### config.mk
export PLATFORM = ihp-sg13g2
export DESIGN_NAME = imem_loader
export DESIGN_NICKNAME = d
export VERILOG_FILES = /design/src/rtl/imem_loader.sv
export SDC_FILE = /design/constraint.sdc
export NUM_CORES = 1
export LEC_CHECK = 0
export BUFFER_PORTS_ARGS = -buffer_cell sg13g2_buf_2
export CAP_MARGIN = 15
export CORE_MARGIN = 20
export CORE_UTILIZATION = 45
export CTS_CLUSTER_DIAMETER = 40
export DETAILED_ROUTE_END_ITERATION = 6
export GPL_ROUTABILITY_DRIVEN = 0
export GPL_TIMING_DRIVEN = 0
export PLACE_DENSITY_LB_ADDON = 0.12
export SYNTH_ARGS = -nofsm -noshare
export SYNTH_HDL_FRONTEND = slang
export SYNTH_HIERARCHICAL = 1
export SYNTH_SLANG_ARGS = --single-unit
### constraint.sdc
create_clock -name clk -period 4.1 [get_ports clk]
set_clock_uncertainty 0.2 [all_clocks]
set_input_delay 0.41 -clock clk [delete_from_list [all_inputs] [get_ports clk]]
set_output_delay 0.41 -clock clk [all_outputs]
set_load 0.01 [all_outputs]
### src/rtl/imem_loader.sv
// imem_loader: boot-time instruction memory loader.
// Collects a byte stream over valid/ready, packs bytes little-endian into
// 32-bit words, writes them to consecutive word addresses of the instruction
// memory, and keeps the core in reset until the whole image has been written.

// Structural invariants of the loader outputs, kept apart from the datapath.
module imem_loader_checker (
  input logic       clk,
  input logic       rst_n,
  input logic       mem_we,
  input logic       byte_ready,
  input logic       done,
  input logic       cpu_rst_n,
  input logic       busy,
  input logic [1:0] addr_lsb
);

  // A write cycle never accepts a byte.
  a_we_not_ready: assert property (@(posedge clk) disable iff (!rst_n)
    mem_we |-> !byte_ready);

  // Addresses presented to the memory are always word aligned.
  a_we_aligned: assert property (@(posedge clk) disable iff (!rst_n)
    mem_we |-> (addr_lsb == 2'b00));

  // Each word produces exactly one single-cycle write pulse.
  a_we_pulse: assert property (@(posedge clk) disable iff (!rst_n)
    mem_we |=> !mem_we);

  // Once the image is complete the core runs and no session is active.
  a_done_release: assert property (@(posedge clk) disable iff (!rst_n)
    done |-> (cpu_rst_n && !busy));

endmodule

module imem_loader #(
  parameter int ADD = 8
) (
  input  logic         clk,
  input  logic         rst_n,
  input  logic         start,
  input  logic [ADD:0] num_words,
  input  logic         byte_valid,
  input  logic [7:0]   byte_data,
  output logic         byte_ready,
  output logic         mem_we,
  output logic [31:0]  mem_addr,
  output logic [31:0]  mem_wdata,
  output logic         cpu_rst_n,
  output logic         busy,
  output logic         done,
  output logic         error
);

  // Largest image that fits: exactly 2**ADD words.
  localparam logic [ADD:0] MAX_WORDS = {1'b1, {ADD{1'b0}}};
  localparam logic [ADD:0] ONE_WORD  = {{ADD{1'b0}}, 1'b1};
  localparam logic [ADD:0] NO_WORDS  = {(ADD+1){1'b0}};
  localparam int           PAD_W     = 32 - ADD - 3;

  typedef enum logic [1:0] {
    ST_IDLE  = 2'd0,
    ST_RECV  = 2'd1,
    ST_WRITE = 2'd2,
    ST_DONE  = 2'd3
  } state_t;

  state_t        state_r;
  state_t        state_s;

  logic [ADD:0]  num_words_r;
  logic [ADD:0]  word_idx_r;
  logic [1:0]    byte_cnt_r;
  logic [23:0]   word_buf_r;     // lanes 0..2; lane 3 comes straight from byte_data
  logic [31:0]   mem_addr_r;
  logic [31:0]   mem_wdata_r;
  logic          error_r;

  logic          start_ok_s;     // start is only looked at in IDLE or DONE
  logic          start_err_s;    // image too large: rejected
  logic          start_zero_s;   // empty image: straight to DONE
  logic          start_go_s;     // real session begins
  logic          hs_s;           // byte handshake this cycle
  logic          last_byte_s;    // fourth byte of the current word
  logic          last_word_s;    // word being written is the final one

  // Word index to memory byte address; upper bits stay zero.
  function automatic logic [31:0] word_to_byte_addr(input logic [ADD:0] idx);
    return {{PAD_W{1'b0}}, idx, 2'b00};
  endfunction

  assign start_ok_s   = start && ((state_r == ST_IDLE) || (state_r == ST_DONE));
  assign start_err_s  = start_ok_s && (num_words > MAX_WORDS);
  assign start_zero_s = start_ok_s && !start_err_s && (num_words == NO_WORDS);
  assign start_go_s   = start_ok_s && !start_err_s && (num_words != NO_WORDS);
  assign hs_s         = (state_r == ST_RECV) && byte_valid;
  assign last_byte_s  = hs_s && (byte_cnt_r == 2'd3);
  assign last_word_s  = ((word_idx_r + ONE_WORD) == num_words_r);

  // State register; reset returns to IDLE.
  always_ff @(posedge clk) begin
    if (!rst_n) begin
      state_r <= ST_IDLE;
    end else begin
      state_r <= state_s;
    end
  end

  // Next-state decision for the load session.
  always_comb begin
    state_s = state_r;
    case (state_r)
      ST_IDLE: begin
        if (start_go_s) begin
          state_s = ST_RECV;
        end else if (start_zero_s) begin
          state_s = ST_DONE;
        end else begin
          state_s = ST_IDLE;
        end
      end
      ST_RECV: begin
        if (last_byte_s) begin
          state_s = ST_WRITE;
        end else begin
          state_s = ST_RECV;
        end
      end
      ST_WRITE: begin
        if (last_word_s) begin
          state_s = ST_DONE;
        end else begin
          state_s = ST_RECV;
        end
      end
      ST_DONE: begin
        if (start_go_s) begin
          state_s = ST_RECV;
        end else begin
          state_s = ST_DONE;
        end
      end
      default: begin
        state_s = ST_IDLE;
      end
    endcase
  end

  // Session datapath: counters, byte packing, write-port registers, error flag.
  always_ff @(posedge clk) begin
    if (!rst_n) begin
      num_words_r <= {(ADD+1){1'b0}};
      word_idx_r  <= {(ADD+1){1'b0}};
      byte_cnt_r  <= 2'd0;
      word_buf_r  <= 24'd0;
      mem_addr_r  <= 32'd0;
      mem_wdata_r <= 32'd0;
      error_r     <= 1'b0;
    end else begin
      if (start_err_s) begin
        error_r <= 1'b1;
      end else if (start_go_s || start_zero_s) begin
        error_r <= 1'b0;
      end

      if (start_go_s) begin
        num_words_r <= num_words;
        word_idx_r  <= {(ADD+1){1'b0}};
        byte_cnt_r  <= 2'd0;
      end else if (state_r == ST_WRITE) begin
        word_idx_r  <= word_idx_r + ONE_WORD;
        byte_cnt_r  <= 2'd0;
      end else if (hs_s) begin
        byte_cnt_r <= byte_cnt_r + 2'd1;
        case (byte_cnt_r)
          2'd0: word_buf_r[7:0]   <= byte_data;
          2'd1: word_buf_r[15:8]  <= byte_data;
          2'd2: word_buf_r[23:16] <= byte_data;
          2'd3: begin
            // Word complete: stage address and data for the WRITE cycle.
            mem_wdata_r <= {byte_data, word_buf_r};
            mem_addr_r  <= word_to_byte_addr(word_idx_r);
          end
          default: word_buf_r <= word_buf_r;
        endcase
      end
    end
  end

  // Output decode from the registered state.
  always_comb begin
    byte_ready = 1'b0;
    mem_we     = 1'b0;
    busy       = 1'b0;
    done       = 1'b0;
    cpu_rst_n  = 1'b0;
    case (state_r)
      ST_IDLE: begin
        byte_ready = 1'b0;
      end
      ST_RECV: begin
        byte_ready = 1'b1;
        busy       = 1'b1;
      end
      ST_WRITE: begin
        mem_we = 1'b1;
        busy   = 1'b1;
      end
      ST_DONE: begin
        done      = 1'b1;
        cpu_rst_n = 1'b1;
      end
      default: begin
        byte_ready = 1'b0;
      end
    endcase
  end

  assign mem_addr  = mem_addr_r;
  assign mem_wdata = mem_wdata_r;
  assign error     = error_r;

  imem_loader_checker u_checker (
    .clk        (clk),
    .rst_n      (rst_n),
    .mem_we     (mem_we),
    .byte_ready (byte_ready),
    .done       (done),
    .cpu_rst_n  (cpu_rst_n),
    .busy       (busy),
    .addr_lsb   (mem_addr_r[1:0])
  );

endmodule

### ihp-sg13g2_excerpts/config.mk
# Some lines of ihp-sg13g2/config.mk
# The design's config.mk overrides what is set with ?=.
export DONT_USE_CELLS += \
sg13g2_lgcp_1 \
sg13g2_sighold \
sg13g2_slgcp_1 \
sg13g2_dfrbp_2
export MIN_ROUTING_LAYER    ?= Metal2
export MAX_ROUTING_LAYER    ?= Metal5
### ihp-sg13g2_excerpts/tech.lef
# Some lines of ihp-sg13g2/lef/sg13g2_tech.lef
LAYER Metal1
  TYPE ROUTING ;
  DIRECTION HORIZONTAL ;
  PITCH 0.42 ;
  WIDTH 0.16 ;
END Metal1
LAYER Metal2
  TYPE ROUTING ;
  DIRECTION VERTICAL ;
  PITCH 0.48 ;
  WIDTH 0.20 ;
END Metal2
LAYER Metal3
  TYPE ROUTING ;
  DIRECTION HORIZONTAL ;
  PITCH 0.42 ;
  WIDTH 0.20 ;
END Metal3
LAYER Metal4
  TYPE ROUTING ;
  DIRECTION VERTICAL ;
  PITCH 0.48 ;
  WIDTH 0.20 ;
END Metal4
LAYER Metal5
  TYPE ROUTING ;
  DIRECTION HORIZONTAL ;
  PITCH 0.42 ;
  WIDTH 0.20 ;
END Metal5
# Some lines of ihp-sg13g2/lef/sg13g2_stdcell.lef
SITE CoreSite
  CLASS CORE ;
  SIZE 0.48 BY 3.78 ;
END CoreSite
### ihp-sg13g2_excerpts/setRC.tcl
# Some lines of ihp-sg13g2/setRC.tcl
# kohm/um and pF/um, for estimates until the routed wires are extracted.
set_layer_rc -layer Metal2 -resistance 2.53519E-03 -capacitance 1.69121E-04
set_layer_rc -layer Metal3 -resistance 1.54329E-03 -capacitance 1.82832E-04
set_layer_rc -layer Metal4 -resistance 6.31424E-04 -capacitance 1.66454E-04
set_layer_rc -layer Metal5 -resistance 6.84051E-04 -capacitance 8.57431E-05
set_wire_rc -signal -resistance 2.07259E-03 -capacitance 1.73072E-04
set_wire_rc -clock -resistance 2.48603E-03 -capacitance 1.44812E-04
### ihp-sg13g2_excerpts/cells.lib
/* Excerpt of the cell library that the flow read, with its values unchanged. It holds, for a
   selection of cell families, the type with the most total area after synthesis. Some cells of the
   worst setup path after synthesis are included. Some of that path's arcs have their delay table,
   with only the index points near the path's slews and loads. Where several tables fit an arc's
   edges, the slowest sets its delay; tables that set no delay on this path are left out. Everything
   else is left out. */
/* ihp-sg13g2/lib/sg13g2_stdcell_typ_1p20V_25C.lib */
library (sg13g2_stdcell_typ_1p20V_25C) {
  delay_model : table_lookup;
  capacitive_load_unit (1,pf);
  leakage_power_unit : "1pW";
  time_unit : "1ns";
  voltage_unit : "1V";
  input_threshold_pct_fall : 50;
  input_threshold_pct_rise : 50;
  nom_temperature : 25;
  nom_voltage : 1.2;
  output_threshold_pct_fall : 50;
  output_threshold_pct_rise : 50;
  slew_lower_threshold_pct_fall : 20;
  slew_lower_threshold_pct_rise : 20;
  slew_upper_threshold_pct_fall : 80;
  slew_upper_threshold_pct_rise : 80;
  operating_conditions (sg13g2_stdcell_typ_1p20V_25C) {
    process : 1;
    temperature : 25;
    voltage : 1.2;
  }
  lu_table_template (TIMING_DELAY_7x7ds1) {
    variable_1 : input_net_transition;
    variable_2 : total_output_net_capacitance;
  }
  cell (sg13g2_a21o_1) {
    area : 12.7008;
    pin (X) {
      direction : "output";
      function : "((A1*A2)+B1)";
      max_capacitance : 0.3;
      timing () {
        related_pin : "B1";
        timing_sense : positive_unate;
        timing_type : combinational;
        when : "(A1 * !A2)";
        cell_fall (TIMING_DELAY_7x7ds1) {
          index_1 ("0.0186, 0.0966, 0.174");
          index_2 ("0.001, 0.0234");
          values ( \
            "0.0901402, 0.154753", \
            "0.12255, 0.187535", \
            "0.146158, 0.212662" \
          );
        }
      }
    }
    pin (A1) {
      direction : "input";
      capacitance : 0.00271758;
    }
    pin (A2) {
      direction : "input";
      capacitance : 0.00280734;
    }
    pin (B1) {
      direction : "input";
      capacitance : 0.00263163;
    }
  }
  cell (sg13g2_a21oi_1) {
    area : 9.072;
    cell_leakage_power : 114.477;
    pin (Y) {
      direction : "output";
      function : "!((A1*A2)+B1)";
      max_capacitance : 0.3;
    }
    pin (A1) {
      direction : "input";
      capacitance : 0.00301392;
    }
    pin (A2) {
      direction : "input";
      capacitance : 0.00304949;
    }
    pin (B1) {
      direction : "input";
      capacitance : 0.00287829;
    }
  }
  cell (sg13g2_and3_1) {
    area : 12.7008;
    pin (X) {
      direction : "output";
      function : "(A*B*C)";
      max_capacitance : 0.3;
      timing () {
        related_pin : "C";
        timing_sense : positive_unate;
        timing_type : combinational;
        cell_fall (TIMING_DELAY_7x7ds1) {
          index_1 ("0.0186, 0.0966, 0.174");
          index_2 ("0.001, 0.0234");
          values ( \
            "0.0691248, 0.127808", \
            "0.107598, 0.167", \
            "0.133672, 0.194448" \
          );
        }
      }
    }
    pin (A) {
      direction : "input";
      capacitance : 0.00253572;
    }
    pin (B) {
      direction : "input";
      capacitance : 0.00251441;
    }
    pin (C) {
      direction : "input";
      capacitance : 0.00252248;
    }
  }
  cell (sg13g2_buf_4) {
    area : 14.5152;
    pin (X) {
      direction : "output";
      function : "A";
      max_capacitance : 1.2;
      timing () {
        related_pin : "A";
        timing_sense : positive_unate;
        timing_type : combinational;
        cell_fall (TIMING_DELAY_7x7ds1) {
          index_1 ("0.0186, 0.0966, 0.174");
          index_2 ("0.001, 0.0936");
          values ( \
            "0.0624446, 0.126646", \
            "0.0998451, 0.165055", \
            "0.124525, 0.191821" \
          );
        }
      }
    }
    pin (A) {
      direction : "input";
      capacitance : 0.00370215;
    }
  }
  cell (sg13g2_dfrbpq_1) {
    area : 48.9888;
    cell_leakage_power : 510.516;
    pin (Q) {
      direction : "output";
      function : "IQ";
      max_capacitance : 0.3;
    }
    pin (CLK) {
      direction : "input";
      capacitance : 0.00276968;
    }
    pin (D) {
      direction : "input";
      capacitance : 0.00141962;
    }
    pin (RESET_B) {
      direction : "input";
      capacitance : 0.00508666;
    }
    ff (IQ,IQN) {
      clear : "RESET_B'";
      clocked_on : "CLK";
      next_state : "D";
    }
  }
  cell (sg13g2_nand2_1) {
    area : 7.2576;
    cell_leakage_power : 81.2456;
    pin (Y) {
      direction : "output";
      function : "!(A*B)";
      max_capacitance : 0.3;
    }
    pin (A) {
      direction : "input";
      capacitance : 0.00288593;
    }
    pin (B) {
      direction : "input";
      capacitance : 0.00297812;
    }
  }
  cell (sg13g2_nand3b_1) {
    area : 12.7008;
    pin (Y) {
      direction : "output";
      function : "!(!A_N*B*C)";
      max_capacitance : 0.3;
      timing () {
        related_pin : "C";
        timing_sense : negative_unate;
        timing_type : combinational;
        cell_fall (TIMING_DELAY_7x7ds1) {
          index_1 ("0.0186, 0.0966, 0.174");
          index_2 ("0.001, 0.0234, 0.039");
          values ( \
            "0.0602347, 0.196311, 0.289526", \
            "0.0852217, 0.226951, 0.320666", \
            "0.10193, 0.253028, 0.347963" \
          );
        }
      }
    }
    pin (A_N) {
      direction : "input";
      capacitance : 0.00222256;
    }
    pin (B) {
      direction : "input";
      capacitance : 0.00297309;
    }
    pin (C) {
      direction : "input";
      capacitance : 0.00298984;
    }
  }
  cell (sg13g2_nor4_2) {
    area : 21.7728;
    pin (Y) {
      direction : "output";
      function : "!(A+B+C+D)";
      max_capacitance : 0.6;
      timing () {
        related_pin : "A";
        timing_sense : negative_unate;
        timing_type : combinational;
        cell_rise (TIMING_DELAY_7x7ds1) {
          index_1 ("0.0186, 0.0966");
          index_2 ("0.001, 0.0468, 0.078");
          values ( \
            "0.111204, 0.386114, 0.570494", \
            "0.13666, 0.41212, 0.597162" \
          );
        }
      }
    }
    pin (A) {
      direction : "input";
      capacitance : 0.00575888;
    }
    pin (B) {
      direction : "input";
      capacitance : 0.00571716;
    }
    pin (C) {
      direction : "input";
      capacitance : 0.00567206;
    }
    pin (D) {
      direction : "input";
      capacitance : 0.00553397;
    }
  }
}
### After elaboration in Yosys (flattened, before gate mapping)

Index checks and enable logic that the tools add are counted.

| storage, ports and cells | value |
|---|---|
| register bits | 88 |
| input port bits | 21 |
| output and inout bits | 70 |
| word-level logic and storage cells | 57 |

| cells by class | value |
|---|---|
| $add $sub $neg | 2 |
| order comparisons | 1 |
| eq/ne operators | 7 |
| muxes and demuxes | 12 |
| bitwise logic cells | 3 |
| reductions and logical operators | 22 |

Operators with widths:

| cell | count |
|---|---|
| AND reduction 4 bit | 4 |
| 2-to-1 mux 2 bit | 5 |
| adder 9 x 1 -> 9 bit, second input constant | 1 |
| == test 9 bit | 1 |
| > comparator 9 bit, second input constant | 1 |
| logical NOT 9 bit | 1 |
| nonzero test 9 bit | 1 |
| == test 2 bit, second input constant | 4 |
| case mux 2 bit (4 select lines) | 1 |
| logical AND 1 bit | 7 |
| 2-to-1 mux 1 bit | 6 |
| == test 2 x 1 -> 1 bit, second input constant | 2 |
| logical NOT 2 bit | 2 |
| OR reduction 2 bit | 2 |
| NOT 1 bit | 3 |
| OR reduction 3 bit | 1 |
| adder 2 x 1 -> 2 bit, second input constant | 1 |
| logical OR 1 bit | 2 |
| nonzero test 2 bit | 1 |
| logical NOT 1 bit | 1 |

### Depth between registers and ports, before layout

| depth | value |
|---|---|
| depth after elaboration | 10 |
| depth in mapped cells | 8 |
| gate-level depth less buffers | 6 |

### Least setup slack after synthesis

Ideal clock, no wire load.

| timing | value |
|---|---|
| path type | input to register |
| from | in num_words[0] |
| to | reg word_idx_r[8] |
| setup time | 0.119 ns |
| arrival time | 1.329 ns |
| setup slack | 2.453 ns |
| stages | 8 |
| buffers on the path | 2 |
| cell sequence | nor4_2 -> a21o_1 -> nand3b_1 -> buf_4 -> and3_1 -> buf_4 -> a21o_1 -> a21o_1 |

| between the ends | value |
|---|---|
| word-level cells in the longest chain between the ends | 6 |

RTL lines:

| what | line | source |
|---|---|---|
| from (decl) | 42 | `input logic [ADD:0] num_words,` |
| > comparator 9 bit | 93 | `assign start_err_s = start_ok_s && (num_words > MAX_WORDS);` |
| logical AND 1 bit | 93 |  |
| logical NOT 1 bit | 95 | `assign start_go_s = start_ok_s && !start_err_s && (num_words != NO_WORDS);` |
| logical AND 1 bit | 95 |  |
| logical AND 1 bit (*) | 95 |  |
| OR reduction 2 bit (no line) (*) | n/a |  |
| to (signal assigned) | 153 | `word_idx_r <= {(ADD+1){1'b0}};` |
| to (signal assigned) | 168 | `word_idx_r <= {(ADD+1){1'b0}};` |
| to (signal assigned) | 171 | `word_idx_r <= word_idx_r + ONE_WORD;` |
| to (decl) | 72 | `logic [ADD:0] word_idx_r;` |

Every way passes the cells marked *; elsewhere a longest branch is shown, timed or not.
A chain may end at the register's enable or synchronous reset.

### Final worst setup path

| timing | value |
|---|---|
| from | reg state_r[0] |
| to | reg word_idx_r[8] |

| between the ends | value |
|---|---|
| word-level cells in the longest chain between the ends | 8 |

RTL lines:

| what | line | source |
|---|---|---|
| from (decl) | 68 | `state_t state_r;` |
| from (signal assigned) | 105 | `state_r <= state_s;` |
| == test 2 bit or logical NOT 2 bit (tied branches) | 92 | `assign start_ok_s = start && ((state_r == ST_IDLE) \|\| (state_r == ST_DONE));` |
| logical OR 1 bit | 92 |  |
| logical AND 1 bit | 92 |  |
| logical AND 1 bit | 93 |  |
| logical NOT 1 bit | 95 |  |
| logical AND 1 bit (2 in a row) | 95 |  |
| OR reduction 2 bit (no line) | n/a |  |

Several ways; a longest one is shown, not always the timed one.

### The excerpt's cells in the synthesized netlist

Instances and area:

| cell | count | total area (um^2) |
|---|---|---|
| dfrbpq_1 | 88 | 4311.0 |
| a21oi_1 | 74 | 671.3 |
| nand2_1 | 83 | 602.4 |
| a21o_1 | 5 | 63.5 |
| nor4_2 | 2 | 43.5 |
| buf_4 | 2 | 29.0 |
| nand3b_1 | 2 | 25.4 |
| and3_1 | 1 | 12.7 |
| other types (23) | 211 | 1992.1 |
| total | 468 | 7751.0 |

### Cell delays on the worst setup path before layout

Ideal clock, no wire load.

| launch | value |
|---|---|
| path type | input to register |
| input arrival | 0.4100 ns |

Arcs:

| cell | timing arc | edge in and out | input transition (ns) | fanout | load (pF) | cell delay (ns) |
|---|---|---|---|---|---|---|
| nor4_2 | A to Y | fall to rise | 0.0000 | 4 | 0.0121 | 0.1720 |
| a21o_1 | A2 to X | rise to rise | 0.1618 | 3 | 0.0092 | 0.1647 |
| nand3b_1 | C to Y | rise to fall | 0.0549 | 1 | 0.0036 | 0.0876 |
| buf_4 | A to X | fall to fall | 0.0596 | 10 | 0.0454 | 0.1131 |
| and3_1 | C to X | fall to fall | 0.0496 | 1 | 0.0036 | 0.0911 |
| buf_4 | A to X | fall to fall | 0.0249 | 9 | 0.0259 | 0.0828 |
| a21o_1 | B1 to X | fall to fall | 0.0347 | 1 | 0.0028 | 0.1019 |
| a21o_1 | A2 to X | fall to fall | 0.0274 | 1 | 0.0014 | 0.1053 |

| at the end point | value |
|---|---|
| arrival time | 1.3285 ns |
| data required time | 3.7811 ns |
| setup slack | 2.4526 ns |

==> results.yml <==
outcome:
  status: "complete, but fails checks"
  failed_checks: "fanout limit"
synthesis:
  synth_seq_area_share_pct: 55.6
  synthCells: 468
  synth_cell_types: 31
  netlist_area_um2: 7750
  synth_top_area_share_pct: 55.6
  yosys_warnings: 3
  yosysTopAreaCell: "dfrbpq_1"
  yosys_most_used_dff: "dfrbpq_1"
  synth_area_leaders: "dfrbpq_1, a21oi_1, nand2_1"
  syn_area_per_cell_um2: 16.6
  synth_common_cells: "dfrbpq_1, nand2_1, a21oi_1"
  ys_ff_latch: 88
  synth.most_common_cell: "dfrbpq_1"
critical_path:
  critical_path_required_ns: 4.12
  crit_arrival_ns: 1.98
  r2r-end: "word_idx_r[8]"
  crit_end: "word_idx_r[8]"
  startpoint_type: "flop"
  worstSetupStartpoint: "state_r[0]"
  cp_cell_sequence: "nor2b_2 > nand3b_1 > nand3b_1 > buf_4 > buf_1 > and3_1 > buf_4 > buf_1 > a21o_1 > a21o_1"
  slowest_stage: "dfrbpq_1"
  crit_type: "reg2reg"
  r2r_slack_ns: 2.14
  r2r_start: "state_r[0]"
  worst_r2r_path_depth: 10
  crit_path_max_fanout: 8
  critPathCaptureType: "flop"
  max_stage_delay_ns: 0.21
final_layout:
  diodes: 0
  area_growth_pct: 26.1
  layout-drive-gt1-share_pct: 13.5
  final_nets: 710
pwr:
  peakVddDrop_mv: 1.91
  powerDensity_nw_per_um2: 181
  p_leak_nw: 478
  p_total_mw: 1.77
sta:
  fmax_mhz: 511
  worst_pin_slew_ns: 0.386
  setup_viol: 0
  post-route-period-util_pct: 47.7
  setup_tns_ns: 0
  relSlewSlack_pct: 84.6
  drv_slew: 0
  final_hold_viol_count: 0
  fin_ws_ns: 2.14
  drv_fanout: 1
  rsz0062_at_grt: "false"
  finalWorstPathRequiredPeriod_ns: 1.96
cts:
  cts-root-buf: "buf_4"
  cts_max_path_buffers: 2
  post_cts.repair.setup_buffers: 0
  cts_sinks: 88
  clk_pin_slew_worst_paths_ns: 0.04
  cts_tree: "done"
  cts_buffers: 17
  cts-resized-gates: 0
  cts_hold_repair.buffers: 0
  htreeDepth: 4
  insertion_delay_ns: 0.34
detailed_routing:
  drt_iter0_drc: 157
  viasPerCell: 5.24
  ant_nets: 0
  drc: 0
  drt_first_pass_iters: 4
  routed_wl_um: 15900
  wl_per_cell_um: 22.9
  vias: 3644
global_routing:
  grt_overflow_total: 0
  grt_pass1_vias: 3812
  grt_pass1_wl_um: 25100
  globalRouteTotalUtil_pct: 7.74
  antenna_found_initial: 0
  grt_max_degree: 17
placed_design:
  dp_slack_ns: 1.90
  dp_hpwl_um: 12600
  io_buffers: 67
die:
  n_tap_cell: 0
  die_y_um: 171
  num_rows: 34
  coreArea_um2: 16800
  fp.dieArea_um2: 29300
  ios: 91
  initial_utilization_pct: 46.0
  fp.dieW_um: 171
hold_path:
  min_from: "byte_data[6]"
  hold_path.class: "in2reg"
job:
  maxCapViolCount: 0
sequential cells by signal, summed over array words and instances, names as in the netlist:
name,flops
error,1
word_idx_r,9
state_r,2
mem_addr,9
num_words_r,9
byte_cnt_r,2
word_buf_r,24
mem_wdata,32
critical path: cells and delay by family (launching register included):
kind | cells | cell delay (ns)
buf+inv | 4 | 0.56
compound gates | 2 | 0.22
flops | 1 | 0.21
simple gates | 4 | 0.66
how the worst min path moves through the flow:
stage / endpoint / slack [ns] / cells after the start
2_1_floorplan: mem_wdata[0] / 0.07 / 2
3_5_place_dp: mem_wdata[23] / 0.09 / 2
3_3_place_gp: mem_wdata[4] / 0.09 / 2
5_1_grt: mem_wdata[30] / 0.06 / 3
4_1_cts: word_buf_r[6] / 0.06 / 3
6_report: mem_wdata[30] / 0.08 / 3
per-layer routing:
layer   track usage [%]  up-vias  wire (um)  share of wire (%)
Metal4                0        2        503                3.2
Metal5                0        -          3              0.019
Metal3             12.8       70       7420                 47
Metal1                -     1982          -                  -
Metal2             18.8     1590       8010                 50
layout make-up:
class,count,area [um^2]
buffer,52,397
inverter,6,32.7
timing repair buffer,93,797
fill,945,7070
clock buffer,17,392
multi-input combinational,320,3000
tie,111,806
sequential,88,4310
clock inverter,8,43.5
logic make-up after synthesis:
| kind of cell | count (synthesis) | synth area share [%] |
|---|---|---|
| and+or+nand+nor | 154 | 16.6 |
| DFF | 88 | 55.6 |
| muxes | 11 | 2.57 |
| buffers and inverters | 58 | 5.55 |
| AOI/OAI and AO/OA | 141 | 16.9 |
| xor gates and xnor gates | 14 | 2.62 |
| other | 2 | 0.187 |
placed cells by master (no fill, tap or decap), types with 16 or more instances in the layout:
| cell type | synthesis | final |
|---|---|---|
| nor2_1 | 16 | 16 |
| nand2_1 | 83 | 83 |
| buf_8 | 0 | 16 |
| tielo | 1 | 23 |
| o21ai_1 | 59 | 59 |
| buf_2 | 3 | 70 |
| nand2b_1 | 19 | 19 |
| buf_1 | 47 | 73 |
| dfrbpq_1 | 88 | 88 |
| tiehi | 1 | 88 |
| a21oi_1 | 74 | 74 |
where the power goes:
part / switching [mW] / total (mW) / internal, mW
Sequential: 0.00417 / 1.17 / 1.17
Clock: 0.223 / 0.524 / 0.300
Combinational: 0.0464 / 0.0747 / 0.0282
stage by stage:
stage	cell area [um^2]	hold WS, ns	cells	util, %
detailed placement	9340	0.0903	670	55.5
global placement	9150	0.0870	644	54.3
CTS	9770	0.0575	695	58.0
global route	9770	0.0619	695	58.0
finish	9770	0.0754	695	58.0
floorplan	8540	0.0736	577	-
Power figures use the tool's default switching activity.
